==> src/rtl/wb_dec_pkg.sv <==
// Shared types and default memory map for the Wishbone address decoder.
// Slave index 0 is the rightmost element of each packed constant.
package wb_dec_pkg;

    typedef enum logic [1:0] {
        IDLE   = 2'd0,
        ACTIVE = 2'd1,
        DECERR = 2'd2,
        TMOERR = 2'd3
    } dec_state_t;

    localparam int DEF_N_SLAVES = 4;
    localparam int DEF_ADDR_W   = 32;
    localparam int DEF_DATA_W   = 32;
    localparam int DEF_TIMEOUT  = 255;

    // System map: RAM at 0x0000_xxxx, UART 0x1xxx_xxxx, timer 0x2xxx_xxxx, GPIO upper half.
    localparam logic [DEF_N_SLAVES-1:0][DEF_ADDR_W-1:0] DEF_SLAVE_BASE = {
        32'h8000_0000, 32'h2000_0000, 32'h1000_0000, 32'h0000_0000
    };
    localparam logic [DEF_N_SLAVES-1:0][DEF_ADDR_W-1:0] DEF_SLAVE_MASK = {
        32'h8000_0000, 32'hF000_0000, 32'hF000_0000, 32'hFFFF_0000
    };

    localparam int TMO_W = $clog2(DEF_TIMEOUT + 1);

    function automatic int tmo_width(input int timeout);
        return (timeout < 1) ? 1 : $clog2(timeout + 1);
    endfunction

    function automatic int sel_width(input int n_slaves);
        return (n_slaves > 1) ? $clog2(n_slaves) : 1;
    endfunction

endpackage

==> src/rtl/wb_addr_decoder_if.sv <==
// Wishbone B4 classic bus bundle between the upstream master/mux and the decoder.
interface wb_addr_decoder_if #(
    parameter int ADDR_W = 32,
    parameter int DATA_W = 32
);
    logic              cyc;
    logic              stb;
    logic              we;
    logic [ADDR_W-1:0] adr;
    logic [DATA_W-1:0] dat_o;
    logic [DATA_W-1:0] dat_i;
    logic              ack;
    logic              err;
    logic              rty;

    modport master (
        output cyc, stb, we, adr, dat_o,
        input  dat_i, ack, err, rty
    );

    modport slave (
        input  cyc, stb, we, adr, dat_o,
        output dat_i, ack, err, rty
    );

endinterface

==> src/rtl/wb_addr_match.sv <==
// Combinational address compare against every slave window; the lowest
// matching index wins so overlapping windows resolve deterministically.
module wb_addr_match
    import wb_dec_pkg::*;
#(
    parameter int N_SLAVES   = DEF_N_SLAVES,
    parameter int ADDR_W     = DEF_ADDR_W,
    localparam int SEL_W     = sel_width(N_SLAVES)
) (
    input  logic [ADDR_W-1:0]                 i_adr,
    input  logic [N_SLAVES-1:0][ADDR_W-1:0]   i_base,
    input  logic [N_SLAVES-1:0][ADDR_W-1:0]   i_mask,
    output logic                              o_hit,
    output logic [SEL_W-1:0]                  o_idx
);

    always_comb begin
        o_hit = 1'b0;
        o_idx = '0;
        // Walk downwards so a lower index overwrites any higher match.
        for (int i = N_SLAVES - 1; i >= 0; i--) begin
            if ((i_adr & i_mask[i]) == i_base[i]) begin
                o_hit = 1'b1;
                o_idx = SEL_W'(i);
            end
        end
    end

endmodule

==> src/rtl/wb_addr_decoder.sv <==
// Wishbone B4 single-master to N-slave decoder: one-cycle decode, routed
// transfer, and ERR termination of unmapped or stalled accesses.
//
//   state  | meaning
//   IDLE   | no transfer routed; decode ADR on CYC&STB and latch the slave index
//   ACTIVE | selected slave sees CYC/STB live; wait for ACK/ERR/RTY, abort or timeout
//   DECERR | address hit no window; one-cycle ERR upstream
//   TMOERR | selected slave stalled too long; one-cycle ERR upstream
module wb_addr_decoder
    import wb_dec_pkg::*;
#(
    parameter int N_SLAVES = DEF_N_SLAVES,
    parameter int ADDR_W   = DEF_ADDR_W,
    parameter int DATA_W   = DEF_DATA_W,
    parameter logic [N_SLAVES-1:0][ADDR_W-1:0] SLAVE_BASE = DEF_SLAVE_BASE,
    parameter logic [N_SLAVES-1:0][ADDR_W-1:0] SLAVE_MASK = DEF_SLAVE_MASK,
    parameter int TIMEOUT  = DEF_TIMEOUT
) (
    input  logic                         clk,
    input  logic                         rst,
    wb_addr_decoder_if.slave             bus_in,
    output logic [N_SLAVES-1:0]          s_cyc,
    output logic [N_SLAVES-1:0]          s_stb,
    output logic                         s_we,
    output logic [ADDR_W-1:0]            s_adr,
    output logic [DATA_W-1:0]            s_dat_o,
    input  logic [N_SLAVES*DATA_W-1:0]   s_dat_i,
    input  logic [N_SLAVES-1:0]          s_ack,
    input  logic [N_SLAVES-1:0]          s_err,
    input  logic [N_SLAVES-1:0]          s_rty
);

    localparam int SEL_W     = sel_width(N_SLAVES);
    localparam int TMO_CNT_W = tmo_width(TIMEOUT);
    localparam logic [TMO_CNT_W-1:0] TMO_LAST = TMO_CNT_W'(TIMEOUT - 1);
    localparam logic [TMO_CNT_W-1:0] TMO_MAX  = TMO_CNT_W'(TIMEOUT);

    dec_state_t             r_state;
    dec_state_t             w_state_nxt;
    logic [SEL_W-1:0]       r_sel;
    logic [TMO_CNT_W-1:0]   r_tmo_cnt;

    logic                   w_hit;
    logic [SEL_W-1:0]       w_match_idx;
    logic                   w_req;
    logic                   w_sel_resp;
    logic                   w_tmo_hit;
    logic [DATA_W-1:0]      w_slv_dat [N_SLAVES];

    wb_addr_match #(
        .N_SLAVES (N_SLAVES),
        .ADDR_W   (ADDR_W)
    ) u_match (
        .i_adr  (bus_in.adr),
        .i_base (SLAVE_BASE),
        .i_mask (SLAVE_MASK),
        .o_hit  (w_hit),
        .o_idx  (w_match_idx)
    );

    for (genvar g = 0; g < N_SLAVES; g++) begin : g_unpack
        assign w_slv_dat[g] = s_dat_i[g*DATA_W +: DATA_W];
    end

    assign w_req      = bus_in.cyc && bus_in.stb;
    assign w_sel_resp = s_ack[r_sel] || s_err[r_sel] || s_rty[r_sel];
    // Timeout fires on the last stalled cycle, so STB is held exactly TIMEOUT cycles.
    assign w_tmo_hit  = (r_tmo_cnt == TMO_LAST);

    always_ff @(posedge clk) begin
        if (rst) begin
            r_state <= IDLE;
            r_sel   <= '0;
        end else begin
            r_state <= w_state_nxt;
            if (r_state == IDLE && w_req) begin
                r_sel <= w_match_idx;
            end
        end
    end

    always_ff @(posedge clk) begin
        if (rst) begin
            r_tmo_cnt <= '0;
        end else if (r_state == ACTIVE && bus_in.cyc && !w_sel_resp) begin
            if (r_tmo_cnt != TMO_MAX) begin
                r_tmo_cnt <= r_tmo_cnt + 1'b1;
            end
        end else begin
            r_tmo_cnt <= '0;
        end
    end

    always_comb begin
        w_state_nxt  = r_state;
        s_cyc        = '0;
        s_stb        = '0;
        s_we         = 1'b0;
        s_adr        = '0;
        s_dat_o      = '0;
        bus_in.dat_i = '0;
        bus_in.ack   = 1'b0;
        bus_in.err   = 1'b0;
        bus_in.rty   = 1'b0;

        case (r_state)
            IDLE: begin
                if (w_req) begin
                    w_state_nxt = w_hit ? ACTIVE : DECERR;
                end
            end

            ACTIVE: begin
                s_cyc[r_sel] = bus_in.cyc;
                s_stb[r_sel] = bus_in.stb;
                s_we         = bus_in.we;
                s_adr        = bus_in.adr;
                s_dat_o      = bus_in.dat_o;
                bus_in.dat_i = w_slv_dat[r_sel];
                // A master abort suppresses any late slave response.
                if (bus_in.cyc) begin
                    bus_in.ack = s_ack[r_sel];
                    bus_in.err = s_err[r_sel];
                    bus_in.rty = s_rty[r_sel];
                end

                if (!bus_in.cyc) begin
                    w_state_nxt = IDLE;
                end else if (w_sel_resp) begin
                    w_state_nxt = IDLE;
                end else if (w_tmo_hit) begin
                    w_state_nxt = TMOERR;
                end
            end

            DECERR, TMOERR: begin
                bus_in.err  = 1'b1;
                w_state_nxt = IDLE;
            end

            default: begin
                w_state_nxt = IDLE;
            end
        endcase
    end

    a_one_stb: assert property (@(posedge clk) disable iff (rst) $onehot0(s_stb));

endmodule

==> src/flat_wrapper.sv <==
// flat-port wrapper written by rule: the top's interface ports become plain ports
module wb_addr_decoder_flat import wb_dec_pkg::*;
#(
    parameter int N_SLAVES = DEF_N_SLAVES,
    parameter int ADDR_W   = DEF_ADDR_W,
    parameter int DATA_W   = DEF_DATA_W,
    parameter logic [N_SLAVES-1:0][ADDR_W-1:0] SLAVE_BASE = DEF_SLAVE_BASE,
    parameter logic [N_SLAVES-1:0][ADDR_W-1:0] SLAVE_MASK = DEF_SLAVE_MASK,
    parameter int TIMEOUT  = DEF_TIMEOUT
)
  (clk, rst, s_cyc, s_stb, s_we, s_adr, s_dat_o, s_dat_i, s_ack, s_err, s_rty, bus_in_cyc, bus_in_stb, bus_in_we, bus_in_adr, bus_in_dat_o, bus_in_dat_i, bus_in_ack, bus_in_err, bus_in_rty);
  wb_addr_decoder_if #(.ADDR_W(ADDR_W), .DATA_W(DATA_W)) bus_in_i ();
  input  logic clk;
  input  logic rst;
  output logic [N_SLAVES-1:0] s_cyc;
  output logic [N_SLAVES-1:0] s_stb;
  output logic s_we;
  output logic [ADDR_W-1:0] s_adr;
  output logic [DATA_W-1:0] s_dat_o;
  input  logic [N_SLAVES*DATA_W-1:0] s_dat_i;
  input  logic [N_SLAVES-1:0] s_ack;
  input  logic [N_SLAVES-1:0] s_err;
  input  logic [N_SLAVES-1:0] s_rty;
  input wire logic [$bits(bus_in_i.cyc)-1:0] bus_in_cyc;
  input wire logic [$bits(bus_in_i.stb)-1:0] bus_in_stb;
  input wire logic [$bits(bus_in_i.we)-1:0] bus_in_we;
  input wire logic [$bits(bus_in_i.adr)-1:0] bus_in_adr;
  input wire logic [$bits(bus_in_i.dat_o)-1:0] bus_in_dat_o;
  output wire logic [$bits(bus_in_i.dat_i)-1:0] bus_in_dat_i;
  output wire logic [$bits(bus_in_i.ack)-1:0] bus_in_ack;
  output wire logic [$bits(bus_in_i.err)-1:0] bus_in_err;
  output wire logic [$bits(bus_in_i.rty)-1:0] bus_in_rty;
  assign bus_in_i.cyc = bus_in_cyc;
  assign bus_in_i.stb = bus_in_stb;
  assign bus_in_i.we = bus_in_we;
  assign bus_in_i.adr = bus_in_adr;
  assign bus_in_i.dat_o = bus_in_dat_o;
  assign bus_in_dat_i = bus_in_i.dat_i;
  assign bus_in_ack = bus_in_i.ack;
  assign bus_in_err = bus_in_i.err;
  assign bus_in_rty = bus_in_i.rty;
  wb_addr_decoder #(.N_SLAVES(N_SLAVES), .ADDR_W(ADDR_W), .DATA_W(DATA_W), .SLAVE_BASE(SLAVE_BASE), .SLAVE_MASK(SLAVE_MASK), .TIMEOUT(TIMEOUT)) u_core (.clk(clk), .rst(rst), .bus_in(bus_in_i), .s_cyc(s_cyc), .s_stb(s_stb), .s_we(s_we), .s_adr(s_adr), .s_dat_o(s_dat_o), .s_dat_i(s_dat_i), .s_ack(s_ack), .s_err(s_err), .s_rty(s_rty));
endmodule
==> config.mk <==
export PLATFORM = ihp-sg13g2
export DESIGN_NAME = wb_addr_decoder_flat
export DESIGN_NICKNAME = d
export VERILOG_FILES = /design/src/rtl/wb_dec_pkg.sv /design/src/rtl/wb_addr_decoder_if.sv /design/src/rtl/wb_addr_match.sv /design/src/rtl/wb_addr_decoder.sv /design/src/flat_wrapper.sv
export SDC_FILE = /design/constraint.sdc
export NUM_CORES = 1
export LEC_CHECK = 0
export ABC_CLOCK_PERIOD_IN_PS = 900
export BUFFER_PORTS_ARGS = -buffer_cell sg13g2_buf_2
export CORE_MARGIN = 25
export CORE_UTILIZATION = 32
export DETAILED_ROUTE_END_ITERATION = 10
export PLACE_DENSITY_LB_ADDON = 0.25
export SLEW_MARGIN = 20
export SYNTH_ARGS = -nofsm -noshare
export SYNTH_HDL_FRONTEND = slang
export SYNTH_SLANG_ARGS = --single-unit
==> constraint.sdc <==
create_clock -name clk -period 0.9 [get_ports clk]
set_input_delay 0.18 -clock clk [delete_from_list [all_inputs] [get_ports clk]]
set_output_delay 0.18 -clock clk [all_outputs]
set_load 0.01 [all_outputs]
==> impl_metrics.json <==
{
  "clkSlewWorstSetupHoldPaths_ns": 0.05,
  "drt-total-wl_um": 21930,
  "timing_worst_slew_pin_value_ns": 0.2343,
  "most-common-layout-cells": "322 x buf_2, 96 x and2_1, 35 x mux4_1",
  "layout.cells.most_common": "buf_2",
  "fp.dieW_um": 158.8,
  "timing.critical_path.slowest_stage_cell": "mux4_1",
  "drt-pass1-iter-count": 4,
  "floorplan.tapcells": 0,
  "numPlacedInstances": 614,
  "setup.worst_path.class": "register to primary output",
  "layout_worst_path_cycle_share": 1.322,
  "max_stage_delay_ns": 0.25,
  "ys_ff_latch": 12,
  "antenna_cells_inserted": 0,
  "rows": 28,
  "result_of_the_run": "complete, but fails checks",
  "cts_max_level": 1,
  "ant_nets": 0,
  "seq_area_frac_synth": 0.1552,
  "netlist_area_before_placement_mm2": 0.003787,
  "drt-vias-per-instance": 5.077,
  "route.metal3.wl_um": 10090,
  "finalSetupViolations": 118,
  "layout-area-overhead-vs-synth_pct": 113.8,
  "place_hpwl_um": 19350,
  "cp.required_ns": 0.72,
  "sink_of_the_worst_hold_path": "u_core.r_sel[1]",
  "finish.net_count": 844,
  "timing.critical_path.buf_inv": 3,
  "slew_headroom": 0.9065,
  "p_clk_frac": 0.112,
  "worstHoldPathType": "primary input to register",
  "numPortBuffers": 316,
  "cts_bufs_inserted": 3,
  "worstPathCellList": "buf_8, buf_16, mux4_1, and2_1, buf_2",
  "coreArea_mm2": 0.01143,
  "tritoncts": "done",
  "power.density_cell_area_mw_per_mm2": 262.6,
  "slew_violations": 0,
  "gp_routability_congestion": 0.6744,
  "placedInstanceArea_mm2": 0.007185,
  "cts_max_path_buffers": 2,
  "fin_worst_hold_slack_ns": 0.2388,
  "floorplan.initialDensity": 0.3313,
  "global_route_wire_length_before_repair_um": 29280,
  "p_switching_w": 0.0005041,
  "worstPathMaxFanout": 6,
  "finalHoldViolCount": 0,
  "synthCells": 246,
  "fillers": 553,
  "min_period_ns": 1.189,
  "rsz_0062_raised_after_global_routing": "yes",
  "start_kind": "register",
  "design.portCount": 317,
  "timing.critical_path.arrival_ns": 1.01,
  "seqPwrFrac": 0.346,
  "synth_cell_type_count": 28,
  "clock_sink_count": 12,
  "grt.overflow.total": 0,
  "metal2_layer_wirelength_in_the_final_routing_um": 11440,
  "crit-reg2reg-launch": "u_core.r_sel[1]",
  "critPathTopFamily": "buffers and inverters",
  "final_layout_size_suffix_gt1_frac": 0.6193,
  "grt_max_degree": 9,
  "clock-root-buffer": "buf_4",
  "vias": 3214,
  "grtUsageTotal": 0.1078,
  "critical_path.reg2reg.endpoint": "u_core.r_state[1]",
  "die_area_mm2": 0.02521,
  "p_int_w": 0.001622,
  "avg_cell_area_syn_um2": 15.39,
  "leakage_nw": 295.8,
  "detail_route.iter0.violations": 184,
  "instances_no_fill": 633,
  "power_switching_share": 0.2370,
  "floorplan.die.height_um": 158.8,
  "crit_path_end_kind": "primary output",
  "wl_metal4_um": 321,
  "achievable-frequency_mhz": 840.7,
  "fin_skew_ns": 0.002982,
  "worst-r2r-cell-count": 7,
  "antenna_found_initial": 0,
  "max_cap_violations": 0,
  "drv_fanout": 0,
  "r2r_setup_slack_ns": -0.24,
  "wire_per_inst_um": 34.65,
  "min-delay-start": "rst",
  "worst_skew_pair.late_latency_ns": 0.17,
  "comb_power_share": 0.542,
  "min_path_cells": 4,
  "power_total_w": 0.002127,
  "ys_warn_count": 1,
  "remaining_design_rule_violation_count": 0,
  "fin_area_mm2": 0.008098,
  "failed_checks": "negative setup slack",
  "via_count_of_the_first_global_routing_pass": 3452,
  "finalWorstSetupSlack_ns": -0.2895,
  "power.ir.vdd_worst_v": 0.002738
}
-- flip-flops by register name, summed over array words and instances, names as in the netlist --
| signal | cells |
|---|---|
| u_core.r_tmo_cnt | 8 |
| u_core.r_sel | 2 |
| u_core.r_state | 2 |
-- metrics by stage --
step                      setup WS, ns    util  TNS [ns]
after floorplan               -0.01621       -   -0.2490
after global placement         -0.1209  0.6286    -6.695
after CTS                      -0.2767  0.6710    -26.09
final                          -0.2895  0.7084    -26.78
after detailed placement       -0.1464  0.6286    -9.994
after global routing           -0.3304  0.7084    -33.52
-- power by group through the flow --
stage,sequential (W),combinational (W),clock (W)
after floorplan,0.000743,0.000505,0
after global placement,0.000742,0.000953,0
after CTS,0.000735,0.00106,0.000242
after detailed placement,0.000743,0.000977,0
after global routing,0.000736,0.00122,0.000269
final,0.000737,0.00115,0.000238
-- routing by layer --
metal,global-route usage,vias to the layer above,share of wire
Metal3,0.1812,70,0.46
Metal1,-,1679,-
Metal2,0.2579,1461,0.52
Metal5,0,-,0.0038
Metal4,0.0003511,4,0.015
-- synthesized netlist by cell type (all sizes together) --
cell type	count	area, um^2
nand3	4	36.29
tiehi	1	7.258
and3	2	25.40
dfrbpq	12	587.9
mux2	1	18.14
mux4	35	1334
o21ai	7	63.50
xor2	1	14.52
and2	97	880.0
nor4	3	32.66
nand2	7	54.43
inv	3	16.33
a21oi	10	90.72
nor2b	7	63.50
buf	22	243.1
nand2b	4	36.29
nor2	16	119.8
nand4	3	32.66
nor3	7	78.02
a21o	1	12.70
nand3b	2	25.40
and4	1	14.52
-- what timing repair did --
item,4_1_cts,5_1_grt
hold buffers,0,0
resized for setup,52,42
setup endpoints to repair,118,120
setup buffers,7,11
pin swaps,53,34
endpoints found under the hold margin,0,0
-- layout make-up --
type / instances / area (um^2) / area share
timing repair buffer: 395 / 4342 / 0.5362
tie: 12 / 87.09 / 0.01076
sequential: 12 / 591.5 / 0.07304
multi-input combinational: 208 / 3017 / 0.3726
inverter: 3 / 16.33 / 0.002017
clock buffer: 3 / 43.55 / 0.005378
-- cells by family after synthesis --
| logic type | share of synthesized area |
|---|---|
| XOR/XNOR | 0.003833 |
| multiplexers | 0.3570 |
| buffers and inverters | 0.06852 |
| AND/OR/NAND/NOR | 0.3694 |
| flip-flops | 0.1552 |
| other | 0.001917 |
| AO/OA/AOI/OAI | 0.04408 |
-- tightest hold or removal path, stage by stage --
cell and delay [ns]:
buf_2 0.07, inv_1 0.06, o21ai_1 0.05, a21oi_1 0.03
-- worst max path at each step --
stage,end,cells past startpoint,slack [ns],start
4_1_cts,bus_in_dat_i[16],5,-0.28,u_core.r_sel[0]
3_5_place_dp,bus_in_dat_i[30],5,-0.15,u_core.r_state[0]
5_1_grt,bus_in_dat_i[21],5,-0.33,u_core.r_sel[0]
2_1_floorplan,u_core.r_tmo_cnt[2],5,-0.02,u_core.r_sel[1]
6_report,bus_in_dat_i[2],5,-0.29,u_core.r_sel[0]
3_3_place_gp,bus_in_dat_i[2],5,-0.12,u_core.r_sel[0]
(Power assumes the default switching activity.)
